This run uses the IHP SG13G2 PDK with a modified .lib file. The gates' delay, capacitance and power values were changed, so the results differ from those of the original IHP SG13G2. The other PDK files (.lef, .gds, wire RC) are unchanged.

### src/rtl/atm_pkg.sv
// rtl/atm_pkg.sv - shared types and constants for the ATM card/keypad front end
package atm_pkg;

  typedef enum logic [1:0] {
    ST_IDLE   = 2'd0,
    ST_READ   = 2'd1,
    ST_ACTIVE = 2'd2,
    ST_ERROR  = 2'd3
  } atm_state_t;

  localparam logic [1:0] ERR_NONE      = 2'd0;
  localparam logic [1:0] ERR_PARITY    = 2'd1;
  localparam logic [1:0] ERR_TIMEOUT   = 2'd2;
  localparam logic [1:0] ERR_SHORT_PIN = 2'd3;

  localparam logic [3:0] KEY_CLEAR = 4'hA;
  localparam logic [3:0] KEY_ENTER = 4'hB;

  // 8 data bits followed by one odd-parity bit
  localparam int FRAME_LEN = 9;

  function automatic logic is_digit(input logic [3:0] code);
    return code <= 4'd9;
  endfunction

endpackage

### src/rtl/atm_card_frontend_if.sv
// rtl/atm_card_frontend_if.sv - card reader / keypad / session output bundle
interface atm_card_frontend_if #(parameter int PIN_DIGITS = 4);
  logic                    card_present;
  logic                    card_bit_valid;
  logic                    card_bit;
  logic                    key_valid;
  logic [3:0]              key_code;
  logic                    card_inserted;
  logic [7:0]              card_number;
  logic [4*PIN_DIGITS-1:0] pin_value;
  logic                    pin_ready;
  logic [1:0]              read_error;
  logic [2:0]              digit_count;

  // front end side
  modport slave (
    input  card_present, card_bit_valid, card_bit, key_valid, key_code,
    output card_inserted, card_number, pin_value, pin_ready, read_error, digit_count
  );

  // reader hardware / controller side
  modport master (
    output card_present, card_bit_valid, card_bit, key_valid, key_code,
    input  card_inserted, card_number, pin_value, pin_ready, read_error, digit_count
  );
endinterface

### src/rtl/atm_debounce.sv
// rtl/atm_debounce.sv - level debouncer with registered rise/fall pulses
module atm_debounce #(
  parameter int CYCLES = 4
) (
  input  logic clk,
  input  logic rst_n,
  input  logic din,
  output logic level,
  output logic rise,
  output logic fall
);

  localparam int            CW   = (CYCLES > 1) ? $clog2(CYCLES) : 1;
  localparam logic [CW-1:0] LAST = CW'(CYCLES - 1);

  logic [CW-1:0] cnt;

  // count consecutive cycles that disagree with the accepted level; any agreement restarts
  always_ff @(posedge clk or negedge rst_n) begin
    if (!rst_n) begin
      level <= 1'b0;
      rise  <= 1'b0;
      fall  <= 1'b0;
      cnt   <= '0;
    end else begin
      rise <= 1'b0;
      fall <= 1'b0;
      if (din != level) begin
        if (cnt == LAST) begin
          level <= din;
          rise  <= din;
          fall  <= ~din;
          cnt   <= '0;
        end else begin
          cnt <= cnt + CW'(1);
        end
      end else begin
        cnt <= '0;
      end
    end
  end

endmodule

### src/rtl/atm_card_frontend.sv
// rtl/atm_card_frontend.sv - card read, parity/timeout check and PIN collection
module atm_card_frontend
  import atm_pkg::*;
#(
  parameter int DEBOUNCE_CYCLES = 4,
  parameter int READ_TIMEOUT    = 64,
  parameter int PIN_DIGITS      = 4
) (
  input  logic                 clk,
  input  logic                 rst_n,
  atm_card_frontend_if.slave   bus
);

  localparam int            PW        = 4 * PIN_DIGITS;
  localparam int            TW        = $clog2(READ_TIMEOUT + 1);
  localparam logic [TW-1:0] TMO_LAST  = TW'(READ_TIMEOUT - 1);
  localparam logic [3:0]    BIT_LAST  = 4'(FRAME_LEN - 1);
  localparam logic [2:0]    DIGIT_MAX = 3'(PIN_DIGITS);

  atm_state_t           state;
  logic [FRAME_LEN-1:0] shreg;
  logic [FRAME_LEN-1:0] frame_next;
  logic [3:0]           bit_cnt;
  logic [TW-1:0]        tmo_cnt;
  logic                 pin_committed;
  logic                 card_inserted_q;
  logic [7:0]           card_number_q;
  logic [PW-1:0]        pin_value_q;
  logic                 pin_ready_q;
  logic [1:0]           read_error_q;
  logic [2:0]           digit_count_q;
  logic                 card_level;
  logic                 card_rise;
  logic                 card_fall;
  logic                 removal;

  atm_debounce #(.CYCLES(DEBOUNCE_CYCLES)) u_card_debounce (
    .clk   (clk),
    .rst_n (rst_n),
    .din   (bus.card_present),
    .level (card_level),
    .rise  (card_rise),
    .fall  (card_fall)
  );

  // LSB-first: each new bit enters at the top, so the first bit ends at [0]
  assign frame_next = {bus.card_bit, shreg[FRAME_LEN-1:1]};
  assign removal    = card_fall | ~card_level;

  // session FSM; removal is evaluated last so it overrides any same-cycle key or bit
  always_ff @(posedge clk or negedge rst_n) begin
    if (!rst_n) begin
      state           <= ST_IDLE;
      shreg           <= '0;
      bit_cnt         <= '0;
      tmo_cnt         <= '0;
      pin_committed   <= 1'b0;
      card_inserted_q <= 1'b0;
      card_number_q   <= '0;
      pin_value_q     <= '0;
      pin_ready_q     <= 1'b0;
      read_error_q    <= ERR_NONE;
      digit_count_q   <= '0;
    end else begin
      pin_ready_q <= 1'b0;
      case (state)
        ST_IDLE: begin
          if (card_rise) begin
            state         <= ST_READ;
            shreg         <= '0;
            bit_cnt       <= '0;
            tmo_cnt       <= '0;
            pin_committed <= 1'b0;
            read_error_q  <= ERR_NONE;
            digit_count_q <= '0;
            pin_value_q   <= '0;
          end
        end
        ST_READ: begin
          if (bus.card_bit_valid) begin
            shreg   <= frame_next;
            bit_cnt <= bit_cnt + 4'd1;
            tmo_cnt <= '0;
            if (bit_cnt == BIT_LAST) begin
              if (^frame_next) begin
                card_number_q   <= frame_next[7:0];
                card_inserted_q <= 1'b1;
                state           <= ST_ACTIVE;
              end else begin
                read_error_q <= ERR_PARITY;
                state        <= ST_ERROR;
              end
            end
          end else if (tmo_cnt == TMO_LAST) begin
            tmo_cnt      <= TMO_LAST + TW'(1);
            read_error_q <= ERR_TIMEOUT;
            state        <= ST_ERROR;
          end else begin
            tmo_cnt <= tmo_cnt + TW'(1);
          end
        end
        ST_ACTIVE: begin
          if (bus.key_valid) begin
            if (is_digit(bus.key_code)) begin
              if (digit_count_q < DIGIT_MAX) begin
                // a previously committed PIN is discarded by the first new digit
                pin_value_q   <= pin_committed ? PW'(bus.key_code)
                                               : {pin_value_q[PW-5:0], bus.key_code};
                pin_committed <= 1'b0;
                digit_count_q <= digit_count_q + 3'd1;
                read_error_q  <= ERR_NONE;
              end
            end else if (bus.key_code == KEY_CLEAR) begin
              pin_value_q   <= '0;
              digit_count_q <= '0;
              read_error_q  <= ERR_NONE;
              pin_committed <= 1'b0;
            end else if (bus.key_code == KEY_ENTER) begin
              if (digit_count_q == DIGIT_MAX) begin
                pin_ready_q   <= 1'b1;
                digit_count_q <= '0;
                pin_committed <= 1'b1;
              end else begin
                read_error_q  <= ERR_SHORT_PIN;
                pin_value_q   <= '0;
                digit_count_q <= '0;
              end
            end
          end
        end
        default: begin
        end
      endcase
      if (removal && state != ST_IDLE) begin
        state           <= ST_IDLE;
        card_inserted_q <= 1'b0;
        card_number_q   <= '0;
        pin_value_q     <= '0;
        digit_count_q   <= '0;
        pin_ready_q     <= 1'b0;
        pin_committed   <= 1'b0;
      end
    end
  end

  assign bus.card_inserted = card_inserted_q;
  assign bus.card_number   = card_number_q;
  assign bus.pin_value     = pin_value_q;
  assign bus.pin_ready     = pin_ready_q;
  assign bus.read_error    = read_error_q;
  assign bus.digit_count   = digit_count_q;

endmodule

### src/flat_wrapper.sv
// flat-port wrapper written by rule: the top's interface ports become plain ports
module atm_card_frontend_flat import atm_pkg::*;
#(
  parameter int DEBOUNCE_CYCLES = 4,
  parameter int READ_TIMEOUT    = 64,
  parameter int PIN_DIGITS      = 4
)
  (clk, rst_n, bus_card_present, bus_card_bit_valid, bus_card_bit, bus_key_valid, bus_key_code, bus_card_inserted, bus_card_number, bus_pin_value, bus_pin_ready, bus_read_error, bus_digit_count);
  atm_card_frontend_if #(.PIN_DIGITS(PIN_DIGITS)) bus_i ();
  input  logic clk;
  input  logic rst_n;
  input wire logic [$bits(bus_i.card_present)-1:0] bus_card_present;
  input wire logic [$bits(bus_i.card_bit_valid)-1:0] bus_card_bit_valid;
  input wire logic [$bits(bus_i.card_bit)-1:0] bus_card_bit;
  input wire logic [$bits(bus_i.key_valid)-1:0] bus_key_valid;
  input wire logic [$bits(bus_i.key_code)-1:0] bus_key_code;
  output wire logic [$bits(bus_i.card_inserted)-1:0] bus_card_inserted;
  output wire logic [$bits(bus_i.card_number)-1:0] bus_card_number;
  output wire logic [$bits(bus_i.pin_value)-1:0] bus_pin_value;
  output wire logic [$bits(bus_i.pin_ready)-1:0] bus_pin_ready;
  output wire logic [$bits(bus_i.read_error)-1:0] bus_read_error;
  output wire logic [$bits(bus_i.digit_count)-1:0] bus_digit_count;
  assign bus_i.card_present = bus_card_present;
  assign bus_i.card_bit_valid = bus_card_bit_valid;
  assign bus_i.card_bit = bus_card_bit;
  assign bus_i.key_valid = bus_key_valid;
  assign bus_i.key_code = bus_key_code;
  assign bus_card_inserted = bus_i.card_inserted;
  assign bus_card_number = bus_i.card_number;
  assign bus_pin_value = bus_i.pin_value;
  assign bus_pin_ready = bus_i.pin_ready;
  assign bus_read_error = bus_i.read_error;
  assign bus_digit_count = bus_i.digit_count;
  atm_card_frontend #(.DEBOUNCE_CYCLES(DEBOUNCE_CYCLES), .READ_TIMEOUT(READ_TIMEOUT), .PIN_DIGITS(PIN_DIGITS)) u_core (.clk(clk), .rst_n(rst_n), .bus(bus_i));
endmodule
### config.mk
export PLATFORM = ihp-sg13g2
export DESIGN_NAME = atm_card_frontend_flat
export DESIGN_NICKNAME = d
export VERILOG_FILES = /design/src/rtl/atm_pkg.sv /design/src/rtl/atm_card_frontend_if.sv /design/src/rtl/atm_debounce.sv /design/src/rtl/atm_card_frontend.sv /design/src/flat_wrapper.sv
export SDC_FILE = /design/constraint.sdc
export NUM_CORES = 1
export LEC_CHECK = 0
export ABC_CLOCK_PERIOD_IN_PS = 2600
export BUFFER_PORTS_ARGS = -buffer_cell sg13g2_buf_2
export CAP_MARGIN = 20
export CORE_AREA = 18 18 122 125
export CTS_BUF_LIST = sg13g2_buf_16
export CTS_CLUSTER_DIAMETER = 120
export CTS_CLUSTER_SIZE = 7
export DETAILED_ROUTE_END_ITERATION = 10
export DIE_AREA = 0 0 140 143
export HOLD_SLACK_MARGIN = 0.1
export LIB_FILES = /design/modified/sg13g2_stdcell_typ_1p20V_25C.lib
export PLACE_DENSITY = 0.69
export SETUP_SLACK_MARGIN = 0.3
export SYNTH_ARGS = -nofsm -noshare
export SYNTH_HDL_FRONTEND = slang
export SYNTH_HIERARCHICAL = 1
export SYNTH_SLANG_ARGS = --single-unit
export TNS_END_PERCENT = 1
### constraint.sdc
create_clock -name clk -period 2.6 [get_ports clk]
set_input_delay 0.52 -clock clk [delete_from_list [all_inputs] [get_ports clk]]
set_output_delay 0.52 -clock clk [all_outputs]
set_load 0.02 [all_outputs]
### ihp-sg13g2_excerpts/config.mk
# From ihp-sg13g2/config.mk (excerpt)
# A value set with ?= is a default, which the design's own settings replace.
export DONT_USE_CELLS += \
sg13g2_lgcp_1 \
sg13g2_sighold \
sg13g2_slgcp_1 \
sg13g2_dfrbp_2
export IO_PLACER_V ?= Metal2
export IO_PLACER_H ?= Metal3
export MIN_ROUTING_LAYER    ?= Metal2
export MAX_ROUTING_LAYER    ?= Metal5
### ihp-sg13g2_excerpts/tech.lef
# From ihp-sg13g2/lef/sg13g2_tech.lef (excerpt)
LAYER Metal1
  TYPE ROUTING ;
  DIRECTION HORIZONTAL ;
  PITCH 0.42 ;
  WIDTH 0.16 ;
END Metal1
LAYER Metal2
  TYPE ROUTING ;
  DIRECTION VERTICAL ;
  PITCH 0.48 ;
  WIDTH 0.20 ;
END Metal2
LAYER Metal3
  TYPE ROUTING ;
  DIRECTION HORIZONTAL ;
  PITCH 0.42 ;
  WIDTH 0.20 ;
END Metal3
LAYER Metal4
  TYPE ROUTING ;
  DIRECTION VERTICAL ;
  PITCH 0.48 ;
  WIDTH 0.20 ;
END Metal4
LAYER Metal5
  TYPE ROUTING ;
  DIRECTION HORIZONTAL ;
  PITCH 0.42 ;
  WIDTH 0.20 ;
END Metal5
# From ihp-sg13g2/lef/sg13g2_stdcell.lef (excerpt)
SITE CoreSite
  CLASS CORE ;
  SIZE 0.48 BY 3.78 ;
END CoreSite
### ihp-sg13g2_excerpts/setRC.tcl
# From ihp-sg13g2/setRC.tcl (excerpt)
# kohm/um and pF/um, for estimates until the routed wires are extracted.
set_layer_rc -layer Metal2 -resistance 2.53519E-03 -capacitance 1.69121E-04
set_layer_rc -layer Metal3 -resistance 1.54329E-03 -capacitance 1.82832E-04
set_layer_rc -layer Metal4 -resistance 6.31424E-04 -capacitance 1.66454E-04
set_layer_rc -layer Metal5 -resistance 6.84051E-04 -capacitance 8.57431E-05
set_wire_rc -signal -resistance 2.07259E-03 -capacitance 1.73072E-04
set_wire_rc -clock -resistance 2.48603E-03 -capacitance 1.44812E-04
### ihp-sg13g2_excerpts/modified/cells.lib
/* Modified .lib (not the original IHP SG13G2 values) */
/* An excerpt, not the whole library; the values are the modified ones that the flow read. Cells:
   for some kinds of gate, the type with the most total area after synthesis (run 1). It also covers
   part of the worst setup path after synthesis (run 1). Some of that path's arcs have their delay
   table, with only the index points near the path's slews and loads. Of an arc's conditions, only
   those that set its delay on the path are kept. The other tables are samples, cut to their first
   index points. Other cells, attributes and tables are omitted. */
/* /design/modified/sg13g2_stdcell_typ_1p20V_25C.lib (modified) */
library (sg13g2_stdcell_typ_1p20V_25C) {
  delay_model : table_lookup;
  capacitive_load_unit (1,pf);
  leakage_power_unit : "1pW";
  time_unit : "1ns";
  voltage_unit : "1V";
  input_threshold_pct_fall : 50;
  input_threshold_pct_rise : 50;
  nom_voltage : 1.2;
  output_threshold_pct_fall : 50;
  output_threshold_pct_rise : 50;
  slew_lower_threshold_pct_fall : 20;
  slew_lower_threshold_pct_rise : 20;
  slew_upper_threshold_pct_fall : 80;
  slew_upper_threshold_pct_rise : 80;
  power_lut_template (POWER_7x7ds1) {
    variable_1 : input_transition_time;
    variable_2 : total_output_net_capacitance;
  }
  lu_table_template (TIMING_DELAY_7x7ds1) {
    variable_1 : input_net_transition;
    variable_2 : total_output_net_capacitance;
  }
  power_lut_template (passive_POWER_7x1ds1) {
    variable_1 : input_transition_time;
  }
  cell (sg13g2_a21o_1) {
    area : 12.7008;
    pin (X) {
      direction : "output";
      function : "((A1*A2)+B1)";
      max_capacitance : 0.3;
      timing () {
        related_pin : "A2";
        timing_sense : positive_unate;
        timing_type : combinational;
        when : "!B1";
        cell_fall (TIMING_DELAY_7x7ds1) {
          index_1 ("0.0186, 0.0966, 0.174");
          index_2 ("0.001, 0.0234");
          values ( \
            "0.174962, 0.287157", \
            "0.229339, 0.342679", \
            "0.267182, 0.382917" \
          );
        }
      }
    }
    pin (A1) {
      direction : "input";
      capacitance : 0.00307087;
      rise_capacitance : 0.00306228;
      fall_capacitance : 0.00307946;
    }
    pin (A2) {
      direction : "input";
      capacitance : 0.00317229;
      rise_capacitance : 0.00322207;
      fall_capacitance : 0.00312251;
    }
    pin (B1) {
      direction : "input";
      capacitance : 0.00297374;
      rise_capacitance : 0.00304643;
      fall_capacitance : 0.00290106;
    }
  }
  cell (sg13g2_a21oi_1) {
    area : 9.072;
    cell_leakage_power : 122.49;
    pin (Y) {
      direction : "output";
      function : "!((A1*A2)+B1)";
      max_capacitance : 0.3;
    }
    pin (A1) {
      direction : "input";
      capacitance : 0.00340573;
      rise_capacitance : 0.00337409;
      fall_capacitance : 0.00343737;
    }
    pin (A2) {
      direction : "input";
      capacitance : 0.00344592;
      rise_capacitance : 0.00349828;
      fall_capacitance : 0.00339357;
    }
    pin (B1) {
      direction : "input";
      capacitance : 0.00325247;
      rise_capacitance : 0.00333214;
      fall_capacitance : 0.0031728;
    }
  }
  cell (sg13g2_a221oi_1) {
    area : 14.5152;
    pin (Y) {
      direction : "output";
      function : "!((A1*A2)+(B1*B2)+C1)";
      max_capacitance : 0.3;
      timing () {
        related_pin : "B1";
        timing_sense : negative_unate;
        timing_type : combinational;
        when : "(A1 * !A2 * B2 * !C1)";
        cell_rise (TIMING_DELAY_7x7ds1) {
          index_1 ("0.0186, 0.0966, 0.174");
          index_2 ("0.001, 0.0234, 0.039");
          values ( \
            "0.166058, 0.515444, 0.754789", \
            "0.212463, 0.567153, 0.807537", \
            "0.24636, 0.612336, 0.853324" \
          );
        }
      }
    }
    pin (A1) {
      direction : "input";
      capacitance : 0.0033522;
      rise_capacitance : 0.00332361;
      fall_capacitance : 0.00338079;
    }
    pin (A2) {
      direction : "input";
      capacitance : 0.00339279;
      rise_capacitance : 0.00344736;
      fall_capacitance : 0.00333823;
    }
    pin (B1) {
      direction : "input";
      capacitance : 0.00330472;
      rise_capacitance : 0.00329532;
      fall_capacitance : 0.00331412;
    }
    pin (B2) {
      direction : "input";
      capacitance : 0.00341327;
      rise_capacitance : 0.00348633;
      fall_capacitance : 0.00334021;
    }
    pin (C1) {
      direction : "input";
      capacitance : 0.00322717;
      rise_capacitance : 0.00331471;
      fall_capacitance : 0.00313963;
    }
  }
  cell (sg13g2_and2_1) {
    area : 9.072;
    cell_leakage_power : 127.977;
    pin (X) {
      direction : "output";
      function : "(A*B)";
      max_capacitance : 0.3;
      timing () {
        related_pin : "A";
        timing_sense : positive_unate;
        timing_type : combinational;
        cell_rise (TIMING_DELAY_7x7ds1) {
          index_1 ("0.0186, 0.0966");
          index_2 ("0.001, 0.0234, 0.039");
          values ( \
            "0.0775681, 0.158046, 0.209178", \
            "0.11523, 0.196847, 0.24789" \
          );
        }
      }
    }
    pin (A) {
      direction : "input";
      capacitance : 0.00226288;
      rise_capacitance : 0.00226449;
      fall_capacitance : 0.00226126;
    }
    pin (B) {
      direction : "input";
      capacitance : 0.00225715;
      rise_capacitance : 0.00230465;
      fall_capacitance : 0.00220964;
    }
  }
  cell (sg13g2_buf_1) {
    area : 7.2576;
    cell_leakage_power : 144.515;
    pin (X) {
      direction : "output";
      function : "A";
      max_capacitance : 0.3;
    }
    pin (A) {
      direction : "input";
      capacitance : 0.00208232;
      rise_capacitance : 0.00210931;
      fall_capacitance : 0.00205533;
    }
  }
  cell (sg13g2_buf_4) {
    area : 14.5152;
    pin (X) {
      direction : "output";
      function : "A";
      max_capacitance : 1.2;
      timing () {
        related_pin : "A";
        timing_sense : positive_unate;
        timing_type : combinational;
        cell_fall (TIMING_DELAY_7x7ds1) {
          index_1 ("0.174, 0.3294");
          index_2 ("0.001, 0.0936");
          values ( \
            "0.193014, 0.297323", \
            "0.247448, 0.359265" \
          );
        }
      }
    }
    pin (A) {
      direction : "input";
      capacitance : 0.00340598;
      rise_capacitance : 0.00355046;
      fall_capacitance : 0.0032615;
    }
  }
  cell (sg13g2_dfrbpq_1) {
    area : 48.9888;
    cell_leakage_power : 536.042;
    pin (Q) {
      direction : "output";
      function : "IQ";
      max_capacitance : 0.3;
      timing () {
        related_pin : "CLK";
        timing_sense : non_unate;
        timing_type : rising_edge;
        cell_rise (TIMING_DELAY_7x7ds1) {
          index_1 ("0.0186, 0.0966");
          index_2 ("0.001, 0.0234");
          values ( \
            "0.211021, 0.299101", \
            "0.261742, 0.350598" \
          );
        }
      }
    }
    pin (CLK) {
      direction : "input";
      capacitance : 0.00235423;
      rise_capacitance : 0.00252395;
      fall_capacitance : 0.00215622;
      internal_power () {
        rise_power (passive_POWER_7x1ds1) {
          index_1 ("0.0186, 0.0966");
          values ( \
            "0.00574434, 0.00554346" \
          );
        }
      }
    }
    pin (D) {
      direction : "input";
      capacitance : 0.00120668;
      rise_capacitance : 0.0011981;
      fall_capacitance : 0.00121526;
    }
    pin (RESET_B) {
      direction : "input";
      capacitance : 0.00432366;
      rise_capacitance : 0.0043321;
      fall_capacitance : 0.00431662;
    }
    ff (IQ,IQN) {
      clear : "RESET_B'";
      clocked_on : "CLK";
      next_state : "D";
    }
  }
  cell (sg13g2_inv_1) {
    area : 5.4432;
    cell_leakage_power : 119.706;
    pin (Y) {
      direction : "output";
      function : "!(A)";
      max_capacitance : 0.3;
      timing () {
        related_pin : "A";
        timing_sense : negative_unate;
        timing_type : combinational;
        cell_rise (TIMING_DELAY_7x7ds1) {
          index_1 ("0.0186, 0.0966");
          index_2 ("0.001, 0.0234, 0.039");
          values ( \
            "0.0269398, 0.111215, 0.167859", \
            "0.0521818, 0.166866, 0.225768" \
          );
        }
      }
    }
    pin (A) {
      direction : "input";
      capacitance : 0.00326889;
      rise_capacitance : 0.00332789;
      fall_capacitance : 0.00320991;
    }
  }
  cell (sg13g2_mux2_1) {
    area : 18.144;
    cell_leakage_power : 219.242;
    pin (X) {
      direction : "output";
      function : "(!S*A0)+(S*A1)";
      max_capacitance : 0.3;
      timing () {
        related_pin : "A0";
        timing_sense : positive_unate;
        timing_type : combinational;
        cell_rise (TIMING_DELAY_7x7ds1) {
          index_1 ("0.0186, 0.0966, 0.174");
          index_2 ("0.001, 0.0234");
          values ( \
            "0.0925374, 0.175255", \
            "0.134134, 0.217242", \
            "0.162441, 0.246594" \
          );
        }
      }
    }
    pin (A0) {
      direction : "input";
      capacitance : 0.00297519;
      rise_capacitance : 0.00302062;
      fall_capacitance : 0.00292975;
    }
    pin (A1) {
      direction : "input";
      capacitance : 0.00308653;
      rise_capacitance : 0.00313178;
      fall_capacitance : 0.00304128;
    }
    pin (S) {
      direction : "input";
      capacitance : 0.00540383;
      rise_capacitance : 0.00545335;
      fall_capacitance : 0.00535431;
    }
  }
  cell (sg13g2_nand2_1) {
    area : 7.2576;
    cell_leakage_power : 117.806;
    pin (Y) {
      direction : "output";
      function : "!(A*B)";
      max_capacitance : 0.3;
      timing () {
        related_pin : "B";
        timing_sense : negative_unate;
        timing_type : combinational;
        cell_rise (TIMING_DELAY_7x7ds1) {
          index_1 ("0.0186, 0.0966, 0.174");
          index_2 ("0.001, 0.0234");
          values ( \
            "0.0370707, 0.126332", \
            "0.0731312, 0.186862", \
            "0.0923131, 0.23534" \
          );
        }
      }
      internal_power () {
        related_pin : "B";
        rise_power (POWER_7x7ds1) {
          index_1 ("0.0186, 0.0966, 0.174");
          index_2 ("0.001, 0.0234, 0.039");
          values ( \
            "0.00186061, 0.00200133, 0.00197779", \
            "0.0017151, 0.00187149, 0.00187645", \
            "0.00182606, 0.00181267, 0.00184806" \
          );
        }
      }
    }
    pin (A) {
      direction : "input";
      capacitance : 0.0032611;
      rise_capacitance : 0.00330823;
      fall_capacitance : 0.00321397;
    }
    pin (B) {
      direction : "input";
      capacitance : 0.00336528;
      rise_capacitance : 0.00349851;
      fall_capacitance : 0.00323203;
    }
  }
  cell (sg13g2_nor2_1) {
    area : 7.2576;
    cell_leakage_power : 91.2159;
    pin (Y) {
      direction : "output";
      function : "!(A+B)";
      max_capacitance : 0.3;
      timing () {
        related_pin : "A";
        timing_sense : negative_unate;
        timing_type : combinational;
        cell_rise (TIMING_DELAY_7x7ds1) {
          index_1 ("0.0186, 0.0966, 0.174");
          index_2 ("0.001, 0.0234");
          values ( \
            "0.049918, 0.205771", \
            "0.0780766, 0.242808", \
            "0.0933769, 0.275123" \
          );
        }
      }
    }
    pin (A) {
      direction : "input";
      capacitance : 0.00319271;
      rise_capacitance : 0.00316279;
      fall_capacitance : 0.00322264;
    }
    pin (B) {
      direction : "input";
      capacitance : 0.00306501;
      rise_capacitance : 0.00314241;
      fall_capacitance : 0.00298761;
    }
  }
  cell (sg13g2_o21ai_1) {
    area : 9.072;
    cell_leakage_power : 183.628;
    pin (Y) {
      direction : "output";
      function : "!((A1+A2)*B1)";
      max_capacitance : 0.3;
      timing () {
        related_pin : "A1";
        timing_sense : negative_unate;
        timing_type : combinational;
        cell_fall (TIMING_DELAY_7x7ds1) {
          index_1 ("0.0186, 0.0966");
          index_2 ("0.001, 0.0234");
          values ( \
            "0.0625626, 0.190868", \
            "0.0988365, 0.238349" \
          );
        }
      }
      timing () {
        related_pin : "B1";
        timing_sense : negative_unate;
        timing_type : combinational;
        when : "(!A1 * A2)";
        cell_fall (TIMING_DELAY_7x7ds1) {
          index_1 ("0.0186, 0.0966, 0.174, 0.3294, 0.6408");
          index_2 ("0.001, 0.0234, 0.039");
          values ( \
            "0.0412189, 0.169318, 0.256075", \
            "0.0692802, 0.222622, 0.310684", \
            "0.0841813, 0.268188, 0.362224", \
            "0.103246, 0.338453, 0.448571", \
            "0.127835, 0.439798, 0.579803" \
          );
        }
      }
      internal_power () {
        related_pin : "B1";
        rise_power (POWER_7x7ds1) {
          index_1 ("0.0186, 0.0966, 0.174");
          index_2 ("0.001, 0.0234");
          values ( \
            "0.000897593, 0.00116979", \
            "0.000816306, 0.00104469", \
            "0.000894894, 0.000968022" \
          );
        }
      }
    }
    pin (A1) {
      direction : "input";
      capacitance : 0.00411329;
      rise_capacitance : 0.0042263;
      fall_capacitance : 0.00400028;
    }
    pin (A2) {
      direction : "input";
      capacitance : 0.00407553;
      rise_capacitance : 0.0043036;
      fall_capacitance : 0.00384747;
    }
    pin (B1) {
      direction : "input";
      capacitance : 0.00391575;
      rise_capacitance : 0.00402554;
      fall_capacitance : 0.00380596;
    }
  }
  cell (sg13g2_or4_1) {
    area : 14.5152;
    cell_leakage_power : 148.931;
    pin (X) {
      direction : "output";
      function : "(A+B+C+D)";
      max_capacitance : 0.3;
      timing () {
        related_pin : "A";
        timing_sense : positive_unate;
        timing_type : combinational;
        cell_rise (TIMING_DELAY_7x7ds1) {
          index_1 ("0.0186, 0.0966");
          index_2 ("0.001, 0.0234");
          values ( \
            "0.089166, 0.181092", \
            "0.146032, 0.237756" \
          );
        }
      }
    }
    pin (A) {
      direction : "input";
      capacitance : 0.00248434;
      rise_capacitance : 0.00249698;
      fall_capacitance : 0.00247169;
    }
    pin (B) {
      direction : "input";
      capacitance : 0.00239726;
      rise_capacitance : 0.00243096;
      fall_capacitance : 0.00236358;
    }
    pin (C) {
      direction : "input";
      capacitance : 0.00236581;
      rise_capacitance : 0.00241476;
      fall_capacitance : 0.00231688;
    }
    pin (D) {
      direction : "input";
      capacitance : 0.002287;
      rise_capacitance : 0.00238711;
      fall_capacitance : 0.00218689;
    }
  }
  cell (sg13g2_xnor2_1) {
    area : 14.5152;
    cell_leakage_power : 327.209;
    pin (Y) {
      direction : "output";
      function : "!(A^B)";
      max_capacitance : 0.3;
      timing () {
        related_pin : "A";
        timing_sense : non_unate;
        timing_type : combinational;
        cell_rise (TIMING_DELAY_7x7ds1) {
          index_1 ("0.0186, 0.0966");
          index_2 ("0.001, 0.0234");
          values ( \
            "0.0777864, 0.266573", \
            "0.117171, 0.312574" \
          );
        }
      }
    }
    pin (A) {
      direction : "input";
      capacitance : 0.00460987;
      rise_capacitance : 0.00463708;
      fall_capacitance : 0.00458265;
    }
    pin (B) {
      direction : "input";
      capacitance : 0.00417241;
      rise_capacitance : 0.00418988;
      fall_capacitance : 0.00415495;
    }
  }
}
Results with the modified .lib:
; ---- Yosys cells after proc, flatten, opt, wreduce, memory -nomap -nowiden
; Cells that the tools add are included.
[totals]
register_bits = 59
in_bits = 10
word_cells = 150
[classes]
n_addsub = 4
order_cmp = 2
eq_ne = 26
mux = 79
n_bitwise = 3
reduce_logical = 21
[ops]
columns = cell, n
row1 = $mux W16, 9
row2 = $mux W8, 5
row3 = $mux W2, 18
row4 = $pmux W16 S2, 1
row5 = $mux W1, 25
row6 = $mux W3, 7
row7 = $mux W7, 3
row8 = $mux W9, 2
row9 = $pmux W9 S2, 1
row10 = $pmux W7 S2, 1
row11 = $eq A4 B4 Y1 const B, 3
row12 = $ne A3 B2 Y1 const B, 4
row13 = $ne A4 B2 Y1 const B, 3
row14 = $reduce_and A6 Y1, 2
row15 = $reduce_bool A2 Y1, 6
row16 = $ne A5 B1 Y1 const B, 2
row17 = $reduce_and A9 Y1, 1
row18 = $reduce_bool A3 Y1, 3
row19 = $reduce_xor A9 Y1, 1
row20 = $mux W4, 2
row21 = $pmux W4 S2, 1
row22 = $reduce_and A4 Y1, 2
row23 = $add A7 B1 Y7 const B, 1
row24 = $eq A7 B6 Y1 const B, 1
row25 = 25 further kinds, 31

; ---- Logic depth before layout (Yosys ltp)
; Gate-level depths: netlist (run 1).
[depth]
depth_word = 8
ltp_mapped = 9

; ---- Modules after synthesis
; Netlist (run 1), hierarchy kept.
[modules_own_cells]
columns = mod, instances, cells_per_inst, area_each_um2, seq_area_each_um2
row1 = atm_card_frontend, 1, 283, 4660.8, 2596.4
row2 = atm_debounce, 1, 15, 346.6, 244.9

; ---- Least setup slack after synthesis (run 1)
; OpenSTA, ideal clock, no wires.
[synth_path]
path_kind = input to register
startpoint = input bus_key_code[1]
endpoint = register u_core.pin_value_q[10], in the netlist u_core/bus.pin_value[10]
t_arrival_ps = 2011
required_time_ps = 2426
slack_ps = 415
cell_stages = 7
path_buffers = 1
path_cell_list = o21ai_1 -> a21o_1 -> a221oi_1 -> o21ai_1 -> buf_4 -> nand2_1 -> o21ai_1
[synth_via]
elab_chain_len = 6
[synth_rtl]
columns = item, line
row1 = "start, declared", flat_wrapper.sv:16  ; input wire logic [$bits(bus_i.key_code)-1:0] bus_key_code;
row2 = branches (longest 6 deep; another with $le A4 B4 Y1), --
row3 = "end signal, assigned", atm_card_frontend.sv:107  ; pin_value_q <= pin_committed ? PW'(bus.key_code)
row4 = "end, declared", atm_card_frontend.sv:28  ; logic [PW-1:0] pin_value_q;
; Parallel ways; which one is timed is not known. The select of a mux whose other input is x is not followed.
; A chain may end at the register's enable or synchronous reset.

; ---- Final worst setup path (run 1)
[layout_path]
startpoint = register u_core.state[0]
endpoint = register u_core.pin_value_q[12], in the netlist u_core/bus.pin_value[12]
[layout_via]
elab_chain_len = 4
[layout_rtl]
columns = item, line
row1 = "start, declared", atm_card_frontend.sv:20  ; atm_state_t state;
row2 = "start signal, assigned", atm_card_frontend.sv:53  ; state <= ST_IDLE;
row3 = "start signal, assigned", atm_card_frontend.sv:69  ; state <= ST_READ;
row4 = "start signal, assigned", atm_card_frontend.sv:88  ; state <= ST_ACTIVE;
row5 = $reduce_bool A2 Y1, atm_card_frontend.sv:134  ; if (removal && state != ST_IDLE) begin
row6 = $logic_and A1 B1 Y1, atm_card_frontend.sv:134
row7 = $ne A5 B3 Y1 (no line) (tied with other cells), --
row8 = $reduce_and A6 Y1 (no line), --
; Parallel ways exist; a longest one is shown, timed or not.

; ---- The excerpt's cells in the synthesized netlist (run 1)
[synth_cells_by_type]
columns = lib_cell, n, area_um2
row1 = dfrbpq_1, 58, 2841.4
row2 = o21ai_1, 49, 444.5
row3 = nand2_1, 47, 341.1
row4 = a21oi_1, 16, 145.2
row5 = xnor2_1, 10, 145.2
row6 = inv_1, 20, 108.9
row7 = nor2_1, 14, 101.6
row8 = mux2_1, 3, 54.4
row9 = buf_1, 7, 50.8
row10 = buf_4, 3, 43.5
row11 = a21o_1, 3, 38.1
row12 = and2_1, 4, 36.3
row13 = a221oi_1, 2, 29.0
row14 = or4_1, 1, 14.5
row15 = types not in the excerpt (16), 61, 612.9
row16 = total, 298, 5007.3

; ---- Slew, load and delay along the worst setup path after synthesis (run 1)
; OpenSTA, ideal clock, no wires.
[synth_path_start]
path_kind = input to register
port_arrival_ns = 0.5200
[synth_path_arcs]
columns = lib_cell, pins, edges, in_slew_ns, load_cap_pF, arc_delay_ns, out_arrival_ns
row1 = o21ai_1, A1->Y, rise->fall, 0.0000, 0.0053, 0.0782, 0.5982
row2 = a21o_1, A2->X, fall->fall, 0.0666, 0.0063, 0.2351, 0.8334
row3 = a221oi_1, B1->Y, fall->rise, 0.0656, 0.0183, 0.4670, 1.3003
row4 = o21ai_1, B1->Y, rise->fall, 0.5125, 0.0162, 0.3085, 1.6089
row5 = buf_4, A->X, fall->fall, 0.2554, 0.0369, 0.2635, 1.8724
row6 = nand2_1, B->Y, fall->rise, 0.0791, 0.0040, 0.0797, 1.9521
row7 = o21ai_1, B1->Y, rise->fall, 0.0647, 0.0012, 0.0592, 2.0112
[synth_path_end]
t_arrival_ns = 2.0112
required_time_ns = 2.4262
slack_ns = 0.4150

Results with the modified .lib:
==> flow_summary.ini, run 1 <==
[run_status]
status = finished with violations
violations = fanout limit

[timing]
hold_violations = 0
max_clock_freq_mhz = 470.0
drv_slew = 0
setup_ws_ns = 0.4723
setup_violations = 0
rsz0062_at_grt = no
period_share_pct = 81.83
tns_ns = 0
tightest_slew_ns = 0.4195
period_needed_ns = 2.128
finClkSkew_ns = 0.004679
drv_fanout = 1
max_slew_margin_pct = 83.27

[finish]
seqCellArea_mm2 = 0.002841
design_area_mm2 = 0.006258
nets = 381
fill_cells = 591
antenna_cells = 0
area_delta_synth_final_pct = 24.96
multi_input_area_mm2 = 0.001931
drive_gt1_share_pct = 17.33

[power]
p_comb_share_pct = 15.2
irDropWorstVdd_v = 0.004730
p_int_mw = 1.388
switchingPower_uw = 591.5
power_density_mw_per_mm2 = 316.4
switching_share_pct = 29.87
leakage_nw = 469.3
pwr-share-clk_pct = 44.7
seq_power_share_pct = 40.1

[yosys]
yosys_most_used_dff = dfrbpq_1
synth_compound_area_share_pct = 15.50
syn_area_mm2 = 0.005008
synth_most_common_cell = dfrbpq_1
synth_seq_cells = 58
netlist.area_leader.share_pct = 56.74
synth-simple-area-share_pct = 18.41
synth_area_leaders = dfrbpq_1, o21ai_1, nand2_1
synth_largest_area_cell = dfrbpq_1
synth_warnings = 5
synth_mux_area_share_pct = 1.087
synth_common_cells = dfrbpq_1, o21ai_1, nand2_1
synth_comb_area_leader = simple AND/OR/NAND/NOR gates
avgSynthCellArea_um2 = 16.80
synth-seq-area-share_pct = 56.74
synthDistinctLibCells = 30
syn_nets = 308
synthCells = 298
yosys.area_share.xor_xnor_pct = 3.479

[detailed_routing]
via_per_inst = 5.952
drt-total-wl_mm = 8.445
dr.pass1.iters = 4
drt_iter0_markers = 171
vias = 2232
postRouteAntennaNets = 0
drc_errors = 0
wire_per_inst_um = 22.52

[placement]
placed_area_mm2 = 0.005449
dp_hpwl_mm = 6.207
port_buffers = 40
place_congestion = 0.4948
pre_cts_slack_ns = 0.2527

[critical_path]
reg2reg_depth = 9
rr_startpoint = u_core/state[0]$_DFFE_PN0P_
cp-end-kind = register
critPathKind = reg2reg
path_max_fanout = 6
reg2reg_slack_ns = 0.47
reg2reg_to = u_core/bus.pin_value[12]$_DFFE_PN0P_
start_kind = register
crit_arrival_ns = 2.28
required_ns = 2.75

[clocking]
cts_buffers = 17
htree_levels = 4
clk_latency_ns = 0.34
clockBufferDepth = 2
cts.clk_slew.worst_paths_ns = 0.04
cts_tree = built
clock-sinks = 58
root_buffer = buf_16

[worst_hold_path]
hold_path_end = u_core/bus.pin_value[15]$_DFFE_PN0P_
worstHoldStart = u_core/bus.pin_value[15]$_DFFE_PN0P_
min_path_type = reg2reg
hold_path_depth = 2

[floorplanning]
die_h_um = 143
die_w_um = 140
initial_core_util_pct = 45.63
coreArea_mm2 = 0.01097
row_count = 28
io_pins = 41
nWellTaps = 0
die_area_mm2 = 0.02002

[flow_run]
drv_cap = 0

[grt]
grt_first_pass_wirelength_mm = 13.77
busiest_layer = Metal2
overflow = 0
use_metal4_pct = 0
track_usage_pct = 6.260
grt_max_degree = 17
antenna_found_initial = 0
grt_pass1_vias = 2249
use_metal2_pct = 16.43
grtUsagemetal3_pct = 9.556
-- how the worst max path moves through the flow --
stage,from,endpoint
after floorplan,bus_key_code[1],u_core/bus.pin_value[10]$_DFFE_PN0P_
after global placement,bus_card_bit,u_core/bus.card_number[7]$_DFFE_PN0P_
after detailed placement,bus_card_bit,u_core/bus.card_number[6]$_DFFE_PN0P_
after CTS,u_core/state[0]$_DFFE_PN0P_,u_core/bus.card_number[6]$_DFFE_PN0P_
after global routing,u_core/state[0]$_DFFE_PN0P_,u_core/bus.pin_value[12]$_DFFE_PN0P_
final,u_core/state[0]$_DFFE_PN0P_,u_core/bus.pin_value[12]$_DFFE_PN0P_
-- state kept, by name (all words and copies together), names as in the netlist --
signal,flops
u_core/bus.pin_value,16
u_core/bus.card_number,8
u_core/shreg,8
u_core/tmo_cnt,7
u_core/bit_cnt,4
u_core/bus.digit_count,3
u_core/bus.read_error,2
u_core/state,2
u_core/u_card_debounce/cnt,2
u_core/bus.card_inserted,1
u_core/bus.pin_ready,1
u_core/pin_committed,1
u_core/u_card_debounce/fall,1
u_core/u_card_debounce/level,1
u_core/u_card_debounce/rise,1
-- power by group through the flow --
stage	Clock, mW	Combinational, mW	Sequential (mW)
after floorplan	0	0.213	0.787
after global placement	0	0.289	0.800
after detailed placement	0	0.296	0.802
after CTS	0.903	0.300	0.796
after global routing	0.946	0.339	0.810
final	0.886	0.300	0.794
-- placed cells by master (no fill, tap or decap), types with 7 or more instances in the layout --
master / n
a21oi_1: 16
a22oi_1: 11
buf_1: 24
buf_16: 17
buf_2: 44
dfrbpq_1: 58
inv_1: 26
nand2_1: 46
nand2b_1: 7
nand3_1: 15
nor2_1: 14
nor3_1: 8
o21ai_1: 49
xnor2_1: 10
-- cells by family after synthesis --
logic type,count (synthesis)
and+or+nand+nor,110
AOI/OAI and AO/OA,81
DFF,58
buffers and inverters,34
xor gates and xnor gates,12
muxes,3
-- layout make-up --
type | count | share of cell area, %
inverter | 20 | 1.740
timing repair buffer | 68 | 9.162
multi-input combinational | 206 | 30.85
clock inverter | 6 | 0.5219
sequential | 58 | 45.40
clock buffer | 17 | 12.32
-- stage by stage --
stage | hold slack, ns | power (mW) | cells | util, %
floorplan | 0.3635 | 1.000 | 298 | -
global placement | 0.3804 | 1.089 | 352 | 49.65
detailed placement | 0.3885 | 1.098 | 352 | 49.65
CTS | 0.3937 | 1.999 | 375 | 56.98
global route | 0.4001 | 2.095 | 375 | 57.03
finish | 0.4001 | 1.980 | 375 | 57.03
-- routing by layer --
layer	up-vias	wire length, um
Metal2	989	4585
Metal1	1208	-
Metal4	0	145
Metal5	-	0
Metal3	35	3714
-- worst max-delay path: stages, from the launching register on --
cell and delay [ns]:
dfrbpq_1 0.27, buf_1 0.21, nor2_1 0.18, nor2_1 0.19, nand2b_1 0.19, o21ai_1 0.19
buf_2 0.23, buf_1 0.26, nand2_1 0.15, o21ai_1 0.08
-- what timing repair did --
item,in CTS,in global routing
hold buffers,0,0
endpoints found under the setup margin,0,8
endpoints found under the hold margin,0,0
setup buffers,0,0
gates resized for setup,0,2
Power figures use the tool's default switching activity.
==> inputs of run 2 (changes only) <==
--- a/config.mk
+++ b/config.mk
@@ -5,7 +5,7 @@
 export SDC_FILE = /design/constraint.sdc
 export NUM_CORES = 1
 export LEC_CHECK = 0
-export ABC_CLOCK_PERIOD_IN_PS = 2600
+export ABC_CLOCK_PERIOD_IN_PS = 2100
 export BUFFER_PORTS_ARGS = -buffer_cell sg13g2_buf_2
 export CAP_MARGIN = 20
 export CORE_AREA = 18 18 122 125
==> constraint.sdc (replaced) <==
create_clock -name clk -period 2.1 [get_ports clk]
set_input_delay 0.42 -clock clk [delete_from_list [all_inputs] [get_ports clk]]
set_output_delay 0.42 -clock clk [all_outputs]
set_load 0.02 [all_outputs]
Results with the modified .lib:
==> run 2 against run 1 <==
The run still ends with fanout limit unresolved; combinational power rose by 42%; global-route usage rose by 0.25 points; final cell count grew 5.3%; largest power group unchanged.
==> flow_summary.ini, run 2 (synthesis results as in run 1) <==
[critical_path]
cp-end-kind = register
critPathKind = in2reg
start_kind = primary input
path_max_fanout = 7
reg2reg_depth = 7
crit_arrival_ns = 1.99
required_ns = 2.24

[detailed_routing]
vias = 2325
via_per_inst = 5.886
drt-total-wl_mm = 8.676
wire_per_inst_um = 21.96
postRouteAntennaNets = 0
drc_errors = 0
dr.pass1.iters = 4
drt_iter0_markers = 155

[grt]
overflow = 0
grt_first_pass_wirelength_mm = 14.55
track_usage_pct = 6.511
grt_pass1_vias = 2442
antenna_found_initial = 0
grt_max_degree = 17

[floorplanning]
io_pins = 41
initial_core_util_pct = 45.63
coreArea_mm2 = 0.01097
die_h_um = 143
die_area_mm2 = 0.02002
nWellTaps = 0
row_count = 28
die_w_um = 140

[placement]
place_congestion = 0.4856
placed_area_mm2 = 0.005641
port_buffers = 40
pre_cts_slack_ns = -0.05125
dp_hpwl_mm = 6.440

[timing]
max_clock_freq_mhz = 541.8
period_needed_ns = 1.846
setup_ws_ns = 0.2545
period_share_pct = 87.88
setup_violations = 0
max_slew_margin_pct = 86.80
drv_fanout = 1
finClkSkew_ns = 0.005036
drv_slew = 0
rsz0062_at_grt = yes
tightest_slew_ns = 0.3311
hold_violations = 0
tns_ns = 0

[finish]
largest_reg_flops = 16
design_area_mm2 = 0.006557
final_common_cell = dfrbpq_1
area_delta_synth_final_pct = 30.94
drive_gt1_share_pct = 21.01
final_cell_mix = dfrbpq_1, o21ai_1, nand2_1
nets = 401
antenna_cells = 0

[flow_run]
drv_cap = 0

[run_status]
violations = fanout limit
status = finished with violations

[power]
power_density_mw_per_mm2 = 383.8
switchingPower_uw = 752.9
leakage_nw = 448.0
p_comb_share_pct = 16.9
seq_power_share_pct = 39.2
switching_share_pct = 29.92
irDropWorstVdd_v = 0.003958
pwr-share-clk_pct = 43.9
p_int_mw = 1.763

[clocking]
clock-sinks = 58
htree_levels = 4
clk_latency_ns = 0.34
root_buffer = buf_16
cts_tree = built
cts.clk_slew.worst_paths_ns = 0.04
cts_buffers = 17
hold_buffers = 0
clockBufferDepth = 2

[worst_hold_path]
hold_path_depth = 2
min_path_type = in2reg
==> run 2: power by group through the flow <==
stage | Combinational, mW | Clock [mW] | Sequential, mW
final | 0.425 | 1.10 | 0.987
after global routing | 0.485 | 1.18 | 1.01
after CTS | 0.424 | 1.12 | 0.988
after detailed placement | 0.403 | 0 | 0.993
after global placement | 0.391 | 0 | 0.992
after floorplan | 0.264 | 0 | 0.974
==> run 2: through the flow <==
step	hold slack [ns]	util, %	instances	total power [mW]
6_report	0.3137	59.76	395	2.516
5_1_grt	0.2987	59.76	395	2.669
4_1_cts	0.2963	59.69	394	2.536
3_5_place_dp	0.3826	51.41	363	1.396
3_3_place_gp	0.3808	51.41	363	1.383
2_1_floorplan	0.3635	-	298	1.239
==> run 2: worst paths after layout <==
| kind | slack (ns) | startpoint | endpoint |
|---|---|---|---|
| setup / recovery | 0.25 | bus_key_code[1] | u_core/bus.pin_value[15]$_DFFE_PN0P_ |
| hold / removal | 0.31 | bus_key_valid | u_core/bus.pin_ready$_DFF_PN0_ |
| setup reg to reg | 0.29 | u_core/shreg[7]$_DFFE_PN0P_ | u_core/bus.card_number[1]$_DFFE_PN0P_ |
| hold reg to reg | 0.40 | u_core/u_card_debounce/cnt[0]$_DFF_PN0_ | u_core/u_card_debounce/cnt[0]$_DFF_PN0_ |
| max in group asynchronous | 0.96 | rst_n | u_core/bus.pin_value[4]$_DFFE_PN0P_ |
| min in group asynchronous | 0.44 | rst_n | u_core/state[1]$_DFFE_PN0P_ |
==> run 2: metal layers <==
layer   vias up  global-route usage [%]  routed length (um)
Metal5        -                       0                   0
Metal4        0                       0                 149
Metal3       35                   10.23                3872
Metal2     1035                   16.70                4654
Metal1     1255                       -                   -
==> run 2: what timing repair did <==
action	CTS	global route
setup buffers	8	1
pin swaps	6	4
endpoints found under the setup margin	26	32
resized for setup	15	0
==> run 2: critical path, stage by stage <==
cell and delay (ns):
buf_2 0.12, o21ai_1 0.13, a21o_1 0.25, a221oi_1 0.35, o21ai_1 0.22, buf_8 0.21
buf_8 0.14, o21ai_1 0.14
==> run 2: layout make-up <==
cell class	count	area [um2]
Fill cell	577	4416
Sequential cell	58	2856
Multi-Input combinational cell	206	1941
Timing Repair Buffer	88	847.3
Clock buffer	17	771.1
Inverter	20	108.9
Clock inverter	6	32.66
==> inputs of run 3 (changes only) <==
--- a/config.mk
+++ b/config.mk
@@ -8,12 +8,12 @@
 export ABC_CLOCK_PERIOD_IN_PS = 2100
 export BUFFER_PORTS_ARGS = -buffer_cell sg13g2_buf_2
 export CAP_MARGIN = 20
-export CORE_AREA = 18 18 122 125
+export CORE_AREA = 18 18 164 95
 export CTS_BUF_LIST = sg13g2_buf_16
 export CTS_CLUSTER_DIAMETER = 120
 export CTS_CLUSTER_SIZE = 7
 export DETAILED_ROUTE_END_ITERATION = 10
-export DIE_AREA = 0 0 140 143
+export DIE_AREA = 0 0 182 113
 export HOLD_SLACK_MARGIN = 0.1
 export LIB_FILES = /design/modified/sg13g2_stdcell_typ_1p20V_25C.lib
 export PLACE_DENSITY = 0.69
Results with the modified .lib:
==> run 3 against run 2 <==
Worst hold slack better by 0.0018 ns; clock power hardly changed; highest routed layer unchanged; wire length up 6.2%; the run still ends with fanout limit unresolved.
==> flow_summary.ini, run 3 (synthesis results as in run 1) <==
[run_status]
status = finished with violations
violations = fanout limit

[floorplanning]
row_count = 20
die_w_um = 182
die_h_um = 113
initial_core_util_pct = 45.54
nWellTaps = 0
io_pins = 41
coreArea_mm2 = 0.01100
die_area_mm2 = 0.02057

[clocking]
hold_buffers = 0
cts_tree = built
cts.clk_slew.worst_paths_ns = 0.04
clockBufferDepth = 2
root_buffer = buf_16
cts_buffers = 17
clock-sinks = 58
clk_latency_ns = 0.34
htree_levels = 4

[timing]
hold_violations = 0
hold_ws_ns = 0.3155
finClkSkew_ns = 0.01496
period_needed_ns = 1.850
tightest_slew_ns = 0.4621
max_slew_margin_pct = 81.57
rsz0062_at_grt = yes
drv_fanout = 1
drv_slew = 0
setup_violations = 0
period_share_pct = 88.09
max_clock_freq_mhz = 540.6

[detailed_routing]
drt-total-wl_mm = 9.215
dr.pass1.iters = 4
vias = 2359
drc_errors = 0
postRouteAntennaNets = 0
drt_iter0_markers = 86
via_per_inst = 5.898
wire_per_inst_um = 23.04

[critical_path]
crit_arrival_ns = 1.99
required_ns = 2.25
reg2reg_slack_ns = 0.25
start_kind = register
reg2reg_depth = 7
path_max_fanout = 8
cp-end-kind = register
rr_startpoint = u_core/shreg[8]$_DFFE_PN0P_
reg2reg_to = u_core/bus.card_number[3]$_DFFE_PN0P_
critPathKind = reg2reg

[finish]
nets = 406
final_common_cell = dfrbpq_1
antenna_cells = 0
area_delta_synth_final_pct = 31.45
final_cell_mix = dfrbpq_1, o21ai_1, nand2_1
largest_reg_flops = 16
fill_cells = 573
drive_gt1_share_pct = 20.75

[flow_run]
drv_cap = 0

[grt]
grt_first_pass_wirelength_mm = 14.90
antenna_found_initial = 0
grt_max_degree = 17
track_usage_pct = 6.404
overflow = 0
grt_pass1_vias = 2462

[placement]
place_congestion = 0.4808
port_buffers = 40
dp_hpwl_mm = 6.676

[worst_hold_path]
hold_path_depth = 2
min_path_type = in2reg
worstHoldStart = bus_card_present
hold_path_end = u_core/u_card_debounce/fall$_DFF_PN0_

[power]
pwr-share-clk_pct = 43.8
p_comb_share_pct = 17.9
p_int_mw = 1.765
power_mw = 2.546
switching_share_pct = 30.64
leakage_nw = 449.3
seq_power_share_pct = 38.3
irDropWorstVdd_v = 0.003729
power_density_mw_per_mm2 = 386.7
switchingPower_uw = 780.0
[run 3: cell count changes in the layout (fill, tap and decap cells not counted), sizes merged]
cell,previous run,this run
buf,105,110
[run 3: how the worst max path moves through the flow]
stage	end	slack (ns)	cells past startpoint	startpoint
finish	u_core/bus.card_number[3]$_DFFE_PN0P_	0.25	7	u_core/shreg[8]$_DFFE_PN0P_
global route	u_core/bus.card_number[7]$_DFFE_PN0P_	0.11	7	u_core/shreg[8]$_DFFE_PN0P_
CTS	u_core/bus.card_number[7]$_DFFE_PN0P_	0.26	7	u_core/shreg[8]$_DFFE_PN0P_
detailed placement	u_core/bus.digit_count[0]$_DFFE_PN0P_	-0.04	9	bus_key_code[1]
global placement	u_core/bus.pin_value[3]$_DFFE_PN0P_	0.04	10	bus_key_code[1]
floorplan	u_core/bus.pin_value[10]$_DFFE_PN0P_	0.02	7	bus_key_code[1]
[run 3: metal layers]
layer	GRT usage [%]	part of all wire (%)	wire (um)	vias to the layer above
Metal4	0	1.5	136	0
Metal3	11.27	49	4475	32
Metal1	-	-	-	1260
Metal5	0	0	0	-
Metal2	14.82	50	4603	1067
[run 3: timing repair]
item	CTS	global route
gates cloned	0	0
endpoints found under the setup margin	28	43
setup buffers	4	6
gates resized for setup	8	5
pin swaps	5	6
[run 3: final cells by class]
class                           count  area (um2)  area share [%]
Sequential cell                    58        2849           43.27
Multi-Input combinational cell    206        1950           29.63
Timing Repair Buffer               93       870.9           13.23
Clock buffer                       17       771.1           11.71
Inverter                           20       108.9           1.654
Clock inverter                      6       32.66          0.4961
[run 3: through the flow]
step                      cells  utilization, %  area (um2)  TNS (ns)  setup WS, ns
final                       400           59.87        6583         0        0.2502
after global routing        400           59.87        6583         0        0.1118
after CTS                   394           59.31        6521         0        0.2567
after detailed placement    367           51.57        5670  -0.09876      -0.03658
after global placement      367           51.57        5670         0       0.04051
after floorplan             298               -        5008         0       0.01501
[run 3: critical path: stages (launching register included)]
cell	delay, ns
dfrbpq_2	0.26
xnor2_1	0.15
xnor2_1	0.18
xnor2_1	0.16
buf_2	0.20
mux2_2	0.32
o21ai_1	0.20
a21oi_2	0.17
[run 3: power groups by stage]
stage | clock (mW) | sequential (mW) | combinational (mW)
after floorplan | 0 | 0.974 | 0.264
after global placement | 0 | 0.984 | 0.409
after detailed placement | 0 | 0.986 | 0.418
after CTS | 1.14 | 0.972 | 0.440
after global routing | 1.18 | 0.989 | 0.516
final | 1.12 | 0.974 | 0.456
